### src/rtl/sample_arbiter.sv
// sample_arbiter: round-robin arbiter that moves one sample at a time from
// five acquisition queues (DIN, ADC0, ADC1, CADC0, CADC1) into the host write
// queue. Each sample becomes a tagged byte packet:
//   DIN     : header, data[7:0]
//   ADC/CADC: header, data[15:8], data[7:0]
// Header = {tag[2:0], low5}. low5 is a packet sequence counter when the
// SAMPLE_ARB_SEQ_EN macro is defined; otherwise it is 5'b00000.
module sample_arbiter #(
    parameter int unsigned ADC_W = 10
) (
    input  logic                 clk,
    input  logic                 rst_n,
    input  logic                 run,
    input  logic [4:0]           src_mask,
    input  logic [4:0]           src_empty,
    output logic [4:0]           src_pop,
    input  logic [7:0]           din_data,
    input  logic [4*ADC_W-1:0]   adc_data,
    input  logic                 wr_full,
    output logic                 wr_ld,
    output logic [7:0]           wr_data,
    output logic                 busy,
    output logic [2:0]           grant_tag
);

    typedef enum logic [1:0] {
        ST_IDLE,
        ST_HDR,
        ST_HI,
        ST_LO
    } state_t;

    state_t      r_state;
    logic [2:0]  r_last;
    logic [2:0]  r_tag;
    logic [15:0] r_buf;
`ifdef SAMPLE_ARB_SEQ_EN
    logic [4:0]  r_seq;
`endif

    logic [4:0]  w_req;
    logic        w_grant_vld;
    logic [2:0]  w_grant_idx;
    logic [2:0]  w_grant_tag;
    logic [15:0] w_head;

    assign w_req       = src_mask & ~src_empty;
    assign w_grant_tag = w_grant_idx + 3'd1;

    // Round-robin search: first requester after the last granted index.
    always_comb begin
        logic [2:0] v_idx;
        w_grant_vld = 1'b0;
        w_grant_idx = '0;
        v_idx       = '0;
        for (int unsigned k = 1; k <= 5; k++) begin
            v_idx = 3'((32'(r_last) + k) % 5);
            if (!w_grant_vld && w_req[v_idx]) begin
                w_grant_vld = 1'b1;
                w_grant_idx = v_idx;
            end
        end
    end

    // Head word of the selected source, zero-extended to the 16-bit buffer.
    always_comb begin
        w_head = '0;
        case (w_grant_idx)
            3'd0:    w_head = {8'h00, din_data};
            3'd1:    w_head = 16'(adc_data[0*ADC_W +: ADC_W]);
            3'd2:    w_head = 16'(adc_data[1*ADC_W +: ADC_W]);
            3'd3:    w_head = 16'(adc_data[2*ADC_W +: ADC_W]);
            3'd4:    w_head = 16'(adc_data[3*ADC_W +: ADC_W]);
            default: w_head = '0;
        endcase
    end

    // Packet FSM with registered outputs; each byte waits for wr_full low.
    always_ff @(posedge clk or negedge rst_n) begin
        if (!rst_n) begin
            r_state   <= ST_IDLE;
            r_last    <= 3'd4;
            r_tag     <= '0;
            r_buf     <= '0;
            src_pop   <= '0;
            wr_ld     <= 1'b0;
            wr_data   <= '0;
            busy      <= 1'b0;
            grant_tag <= '0;
`ifdef SAMPLE_ARB_SEQ_EN
            r_seq     <= '0;
`endif
        end else begin
            src_pop <= '0;
            wr_ld   <= 1'b0;
            case (r_state)
                ST_IDLE: begin
                    if (run && w_grant_vld) begin
                        src_pop   <= 5'(5'b00001 << w_grant_idx);
                        r_buf     <= w_head;
                        r_tag     <= w_grant_tag;
                        r_last    <= w_grant_idx;
                        grant_tag <= w_grant_tag;
                        busy      <= 1'b1;
                        r_state   <= ST_HDR;
                    end
                end
                ST_HDR: begin
                    if (!wr_full) begin
                        wr_ld   <= 1'b1;
`ifdef SAMPLE_ARB_SEQ_EN
                        wr_data <= {r_tag, r_seq};
                        r_seq   <= r_seq + 5'd1;
`else
                        wr_data <= {r_tag, 5'b00000};
`endif
                        r_state <= (r_tag == 3'd1) ? ST_LO : ST_HI;
                    end
                end
                ST_HI: begin
                    if (!wr_full) begin
                        wr_ld   <= 1'b1;
                        wr_data <= r_buf[15:8];
                        r_state <= ST_LO;
                    end
                end
                ST_LO: begin
                    if (!wr_full) begin
                        wr_ld     <= 1'b1;
                        wr_data   <= r_buf[7:0];
                        busy      <= 1'b0;
                        grant_tag <= '0;
                        r_state   <= ST_IDLE;
                    end
                end
                default: begin
                    busy      <= 1'b0;
                    grant_tag <= '0;
                    r_state   <= ST_IDLE;
                end
            endcase
        end
    end

endmodule

### config.mk
export PLATFORM = asap7
export DESIGN_NAME = sample_arbiter
export DESIGN_NICKNAME = d
export VERILOG_FILES = /design/src/rtl/sample_arbiter.sv
export SDC_FILE = /design/constraint.sdc
export NUM_CORES = 1
export LEC_CHECK = 0
export ABC_AREA = 1
export CAP_MARGIN = 20
export CORE_UTILIZATION = 48
export CORNER = TC
export CTS_BUF_LIST = BUFx4_ASAP7_75t_R BUFx8_ASAP7_75t_R
export DETAILED_ROUTE_END_ITERATION = 10
export DONT_BUFFER_PORTS = 1
export MAX_ROUTING_LAYER = M5
export PLACE_DENSITY_LB_ADDON = 0.08
export SYNTH_ARGS = -nofsm -noshare
export SYNTH_HDL_FRONTEND = slang
export SYNTH_SLANG_ARGS = --single-unit
### constraint.sdc
# times in ps, capacitances in fF
create_clock -name clk -period 498 [get_ports clk]
set_input_delay 24.9 -clock clk [delete_from_list [all_inputs] [get_ports clk]]
set_output_delay 24.9 -clock clk [all_outputs]
set_load 2 [all_outputs]
* Word-level counts from Yosys, hierarchy flattened
Cells that the tools add are included.
Widths: inputs -> output; s select.
** Word-level totals
- Output and inout bits :: 18
- Bits in latches :: 0
- Bits of input ports :: 62
- ROM bits :: 0
- Register bits :: 42
- RAM bits :: 0
- Logic and storage cells :: 99
- Memories kept :: 0
** Cells by class
- $lt $le $gt $ge :: 5
- Reduce and logical (&&, ||, !) cells :: 18
- Muxes and demuxes :: 41
- Divide/modulo/power cells :: 5
- Shift-type cells :: 1
- Bitwise gates (word level) :: 2
- Add/subtract/negate cells :: 6
- $mul :: 0
- Equality and inequality tests :: 12
** Operator list (count)
- $mod 32x3->32 const B :: 5
- $pmux 10 s5 :: 1
- $mux 8 :: 3
- $pmux 8 s3 :: 1
- $mux 3 :: 7
- $lt 3x4->1 const B :: 5
- $bmux 1 s3 :: 5
- $mux 1 :: 15
- $mux 5 :: 2
- $add 3x2->4 const B :: 2
- $add 3x3->4 const B :: 2
- $mux 2 :: 4
- $ne 2x2->1 const B :: 4
- $pmux 2 s4 :: 1
- $reduce_and 4->1 :: 2
- $eq 3x1->1 const B :: 2
- $eq 3x2->1 const B :: 2
- $pmux 3 s2 :: 1
- $and 5x5->5 :: 1
- $logic_and 1x1->1 :: 5
- $not 5->5 :: 1
- $shl 1x3->5 const A :: 1
- $add 3x1->4 const B :: 1
- $eq 2x2->1 const B :: 2
- other kinds (12) :: 15

* Logic depth before layout (Yosys ltp)
Gate-level depths: netlist (run 1).
- Depth in word-level cells :: 20
- Depth in mapped cells :: 18
- Depth with buffers taken out :: 17

* Worst setup path before layout (run 1)
OpenSTA, ideal clock, no wires.
- Kind :: register to register
- Start point :: register r_last[0]
- End point :: register r_buf[4]
- Data required time :: 476.4 ps
- Buffers on the path :: 1
- Clock period less this slack :: 462.6 ps
- Stages on the path, launching flop included :: 17
- Data arrival time :: 441.0 ps
- Library setup time :: 21.6 ps
- Slack :: 35.4 ps
- Cells stage by stage :: DFFASRHQNx1 -> INVx1 -> NOR2x1 -> INVx1 -> AOI21x1 -> NAND2x1 -> NAND2x1 -> AOI21x1 -> NAND3x2 -> NOR2x2 -> NAND3x1 -> NAND2x1 -> BUFx2 -> NAND3x1 -> NAND2x1 -> OAI21x1 -> NAND2x2
** On the way
- Word-level cells in the longest chain between the ends :: 19
- Elaborated cells on any way between the ends :: 46
- Classes of those cells :: add/sub: 5; div: 5; eq/ne: 4; mux: 21; reduce/logical: 11
** RTL lines
- start, declared :: RTL line 34 : logic [2:0] r_last;
- start signal, assigned :: RTL line 102 : r_last <= w_grant_idx;
- $add 3x1->4 :: RTL line 57 : v_idx = 3'((32'(r_last) + k) % 5);
- $mod 32x3->32 :: RTL line 57
- $bmux 1 s3 :: RTL line 58 : if (!w_grant_vld && w_req[v_idx]) begin
- $mux 1 (not written as such) :: RTL line 58
- $mux 1 :: RTL line 58
- $logic_not 1->1 :: RTL line 58
- $logic_and 1x1->1 :: RTL line 58
- $mux 1 :: RTL line 58
- [... 3 more ...]
- $logic_not 1->1 :: RTL line 58
- $logic_and 1x1->1 :: RTL line 58
- $mux 1 :: RTL line 58
- $logic_not 1->1 :: RTL line 58
- $logic_and 1x1->1 :: RTL line 58
- $mux 3 or $mux 1 (tied branches) :: RTL line 58
- $eq 3x3->1 (tied with other cells) :: RTL line 68 : case (w_grant_idx)
- $pmux 10 s5 or $reduce_and 2->1 (tied branches)
- end signal, assigned :: RTL line 100 : r_buf <= w_head;
- end, declared :: RTL line 36 : logic [15:0] r_buf;
Parallel ways exist; a longest one is shown, timed or not. The select of a mux whose other input is x is not followed.
A chain may end at the register's enable or synchronous reset.

* Worst setup path in the final report (run 1)
- Start point :: register r_last[1]
- End point :: register r_buf[4]
Same word-level chain as after synthesis.

==> impl_metrics.json, run 1 <==
{
  "grt_overflow": 0,
  "placementRows": 37,
  "synth_ff_type": "DFFASRHQNx1",
  "drv_slew": 0,
  "fin_crit_sh": 0.972,
  "diodes": 0,
  "track_usage": 0.119,
  "crit_type": "reg -> reg",
  "drc": 0,
  "htreeDepth": 2,
  "drt_wl_total_microns": 1080,
  "synth_cell_types": 31,
  "clkLatencyLatePin_ps": 57,
  "die_w_microns": 12.1,
  "place_inst": 510,
  "endpoint_kind": "flop",
  "crit_required_ps": 538,
  "drive_gt1_frac": 0.274,
  "relSlewSlack": 0.473,
  "cts_buffers": 5,
  "period_needed_ps": 484,
  "maxCapViolations": 0,
  "drtIter0Drc": 60,
  "vias_per_cell": 6.46,
  "grt_max_degree": 37,
  "outcome": "completed",
  "min-delay-path-class": "in -> reg",
  "syn_area_per_cell_sq_um": 0.123,
  "cp-start-kind": "flop",
  "nets": 568,
  "setup_viol": 0,
  "clock_path_buffers": 2,
  "grt_pass1_wl_microns": 1760,
  "start_util": 0.490,
  "critPathMaxFanout": 8,
  "final_common_cell": "INVx1",
  "gp_congestion": 0.618,
  "final_cell_area_sq_um": 58.8,
  "drt_pass1_iterations": 4,
  "layout_common_cells": "INVx1, BUFx2, OAI21x1",
  "cts_root_buf": "BUFx4",
  "async_flop_share": 1.00,
  "synth_seq_area_share": 0.277,
  "dp_hpwl_microns": 848,
  "die_area_sq_um": 147,
  "die_h_microns": 12.1,
  "vias": 3752,
  "clkSinkCount": 36,
  "wl_per_cell_microns": 1.85,
  "hold_violations": 0,
  "area_growth_pct": 19.5,
  "cts_tree": "done",
  "fin_skew_ps": 3.82,
  "core_sq_um": 100,
  "syn_inst": 400,
  "clk_pin_slew_worst_paths_ps": 23,
  "placed_area_sq_um": 52.8,
  "fmax_mhz": 2070,
  "synth-seq-cells": 36,
  "ant_nets": 0,
  "port_buffers": 0,
  "arrival_ps": 524,
  "netlist_area_sq_um": 49.2,
  "io_pins": 80,
  "tightest_slew_ps": 169,
  "instances_no_fill": 581,
  "ys_warn_count": 1,
  "grt_pass1_vias": 3584
}
-- worst paths after layout --
check	slack (ps)	end	start	depth (start not counted)
max in group asynchronous	408	r_last[2]$_DFFE_PN1P_	rst_n	2
worst max register to register	14	r_buf[4]$_DFFE_PN0P_	r_last[1]$_DFFE_PN0P_	16
worst min register to register	56	wr_data[0]$_DFFE_PN0P_	wr_data[0]$_DFFE_PN0P_	1
worst max-delay path	14	r_buf[4]$_DFFE_PN0P_	r_last[1]$_DFFE_PN0P_	16
worst min-delay path	3	r_buf[7]$_DFFE_PN0P_	adc_data[37]	5
min in group asynchronous	4	r_buf[3]$_DFFE_PN0P_	rst_n	2
-- routing by layer --
layer | share of wire | vias up | wire, microns | global-route usage
M7 | 0 | - | 0 | -
M6 | 0 | 0 | 0 | -
M5 | 0.046 | 0 | 50 | 0.0320
M4 | 0.078 | 51 | 84 | 0.0185
M3 | 0.46 | 200 | 496 | 0.170
M2 | 0.42 | 2051 | 447 | 0.227
M1 | - | 1450 | - | -
-- cell usage after synthesis (5+ instances only) --
cell | instances | area share
INVx1 | 72 | 0.064
NOR2x1 | 46 | 0.082
OAI21x1 | 44 | 0.10
DFFASRHQNx1 | 36 | 0.28
NAND2x1 | 35 | 0.062
AOI21x1 | 34 | 0.081
NAND3x1 | 24 | 0.078
NAND2x2 | 16 | 0.047
AO21x1 | 15 | 0.027
AND2x2 | 11 | 0.020
AND3x1 | 11 | 0.020
NOR2x2 | 9 | 0.027
OR3x1 | 8 | 0.014
BUFx2 | 5 | 0.0074
OA21x2 | 5 | 0.010
-- flip-flops by register name (all words and copies together), names as in the netlist --
signal     count
r_buf         10
src_pop        5
r_state        2
busy           1
r_last         3
r_tag          3
grant_tag      3
wr_data        8
wr_ld          1
-- timing repair --
action,CTS,global route
hold buffers,59,0
resized for setup,0,8
endpoints found under the setup margin,0,14
endpoints found under the hold margin,47,0
setup buffers,0,4
-- worst max-delay path, cell delays in order (launching register included) --
cell         delay (ps)
DFFASRHQNx1          84
BUFx6f               29
BUFx3                23
AND3x1               42
NOR2x1               23
INVx1                22
AOI21x1              19
NAND2x2              28
INVx1                21
NOR2x2               20
NAND3x1              14
NAND2x1              41
BUFx6f               36
NAND3x1              14
NAND2x1              18
OAI21x1              15
NAND2x2              13
-- stage by stage --
stage	utilization	setup TNS, ps	worst slack, ps	hold WS (ps)
2_1_floorplan	-	0	35.4	-1.77
3_3_place_gp	0.527	0	16.6	4.34
3_5_place_dp	0.527	0	11.8	4.23
4_1_cts	0.578	0	5.12	1.51
5_1_grt	0.586	-1.64	-1.40	2.81
6_report	0.586	0	14.1	2.77
-- cell type report --
class | count | area [sq um]
tap | 74 | 2.16
multi-input combinational | 274 | 30.9
clock buffer | 7 | 0.787
clock inverter | 1 | 0.0875
timing repair buffer | 76 | 6.08
inverter | 77 | 3.51
fill | 555 | 41.6
tie | 36 | 1.57
sequential | 36 | 13.6
-- logic make-up (layout without fill, tap and decap cells) --
group           count (synthesis)  in the layout  share of synthesized area
simple gates                  166            166                      0.371
compound gates                106            106                      0.246
buf+inv                        89            161                     0.0987
flops                          36             36                      0.277
xor+xnor                        2              2                    0.00652
other cells                     1             36                   0.000889
Power of run 1 is not shown: default switching activity piles up to over one toggle a cycle in this logic, so the estimate is an artifact.
==> inputs of run 2 (changes only) <==
--- a/config.mk
+++ b/config.mk
@@ -12,6 +12,7 @@
 export CTS_BUF_LIST = BUFx4_ASAP7_75t_R BUFx8_ASAP7_75t_R
 export DETAILED_ROUTE_END_ITERATION = 10
 export DONT_BUFFER_PORTS = 1
+export HOLD_SLACK_MARGIN = 6.0
 export MAX_ROUTING_LAYER = M5
 export PLACE_DENSITY_LB_ADDON = 0.08
 export SYNTH_ARGS = -nofsm -noshare
==> constraint.sdc (replaced) <==
# times in ps, capacitances in fF
create_clock -name clk -period 498 [get_ports clk]
set_input_delay 24.9 -clock clk [delete_from_list [all_inputs] [get_ports clk]]
set_output_delay 24.9 -clock clk [all_outputs]
set_load 0.5 [all_outputs]
==> impl_metrics.json, run 2 (synthesized netlist as in run 1, its figures left out) <==
{
  "outcome": "completed",
  "layout_common_cells": "BUFx2, INVx1, OAI21x1",
  "timing.hold.ws_ps": 1.66,
  "placementRows": 37,
  "track_usage": 0.120,
  "wl_per_cell_microns": 1.81,
  "grt_pass1_wl_microns": 1770,
  "regArea_sq_um": 13.6,
  "ff2ff_path_depth": 16,
  "grt_pass1_vias": 3606,
  "utilization": 0.599,
  "tightest_slew_ps": 173,
  "num-fill-cells": 546,
  "io_pins": 80,
  "cts_root_buf": "BUFx4",
  "die_area_sq_um": 147,
  "htreeDepth": 2,
  "maxCapViolations": 0,
  "die_h_microns": 12.1,
  "r2r_setup_slack_ps": 14,
  "vias": 3782,
  "setup_viol": 0,
  "place_inst": 510,
  "drt_pass1_iterations": 3,
  "instances_no_fill": 599,
  "critPathMaxFanout": 8,
  "start_util": 0.490,
  "endpoint_kind": "flop",
  "largest_reg_flops": 10,
  "nets": 586,
  "diodes": 0,
  "drive_gt1_frac": 0.299,
  "arrival_ps": 524,
  "drt_wl_total_microns": 1080,
  "crit_required_ps": 538,
  "clkSinkCount": 36,
  "drtIter0Drc": 47,
  "worst_slack_ps": 13.8,
  "dp_hpwl_microns": 848,
  "place_ws_ps": 11.8,
  "clock_path_buffers": 2,
  "core_sq_um": 100,
  "die_w_microns": 12.1,
  "cts_buffers": 5,
  "final_common_cell": "BUFx2",
  "port_buffers": 0,
  "drv_slew": 0,
  "min-delay-path-class": "in -> async",
  "grt_overflow": 0,
  "clk_pin_slew_worst_paths_ps": 23,
  "grt_max_degree": 37,
  "reg_top3": "r_buf x10, wr_data x8, src_pop x5",
  "fmax_mhz": 2070,
  "area_growth_pct": 22.2,
  "relSlewSlack": 0.459,
  "fin_crit_sh": 0.972,
  "ant_nets": 0,
  "crit_type": "reg -> reg",
  "hold_violations": 0,
  "r2r-start": "r_last[1]$_DFFE_PN0P_",
  "clkLatencyLatePin_ps": 56,
  "drc": 0,
  "largest_register": "r_buf",
  "multi_input_area_sq_um": 30.9,
  "period_needed_ps": 484,
  "gp_congestion": 0.618,
  "vias_per_cell": 6.31,
  "fin_skew_ps": 3.70,
  "cp-start-kind": "flop",
  "cts_tree": "done",
  "r2r-end": "r_buf[4]$_DFFE_PN0P_"
}
## run 2: area by class of cell
type / instances / share of cell area
multi-input combinational: 274 / 0.515
sequential: 36 / 0.227
timing repair buffer: 94 / 0.123
inverter: 77 / 0.0585
tap: 74 / 0.0359
tie: 36 / 0.0262
clock buffer: 7 / 0.0131
clock inverter: 1 / 0.00146
## run 2: worst max path at each step
stage                               start                        to  slack [ps]  depth (start not counted)
floorplan           r_last[0]$_DFFE_PN0P_      r_buf[4]$_DFFE_PN0P_          35                         16
global placement    r_last[1]$_DFFE_PN0P_      r_tag[2]$_DFFE_PN0P_          17                         14
detailed placement  r_last[1]$_DFFE_PN0P_  grant_tag[2]$_DFFE_PN0P_          12                         14
CTS                 r_last[1]$_DFFE_PN0P_      r_buf[8]$_DFFE_PN0P_           5                         17
global route        r_last[1]$_DFFE_PN0P_      r_buf[8]$_DFFE_PN0P_          -1                         17
finish              r_last[1]$_DFFE_PN0P_      r_buf[4]$_DFFE_PN0P_          14                         16
## run 2: repair_timing
| item | in CTS | in global routing |
|---|---|---|
| gates resized for setup | 0 | 8 |
| setup buffers | 0 | 4 |
| setup endpoints to repair | 0 | 14 |
| hold endpoints to repair | 47 | 1 |
| hold buffers | 76 | 1 |
## run 2: per-layer routing
layer	vias to the layer above	routed length, microns	global-route usage
M6	0	0	-
M4	49	86	0.0193
M2	2047	443	0.229
M5	0	52	0.0309
M1	1486	-	-
M7	-	0	-
M3	200	500	0.172
## run 2: per-stage QoR
stage / cell area [sq um] / setup TNS, ps
floorplan: 50.7 / 0
global placement: 52.8 / 0
detailed placement: 52.8 / 0
CTS: 59.3 / 0
global route: 60.1 / -2.17
finish: 60.1 / 0
## run 2: critical path, cell delays in order (launching register included)
cell and delay [ps]:
DFFASRHQNx1 85, INVx4 27, AOI21x1 26, NAND2x1 25, NAND2x2 20, AND2x2 25
OR3x1 33, NAND2x2 26, INVx1 21, NOR2x2 20, NAND3x1 14, NAND2x1 41
BUFx6f 36, NAND3x1 15, NAND2x1 18, OAI21x1 15, NAND2x2 13
Power of run 2 is left out for the same reason.
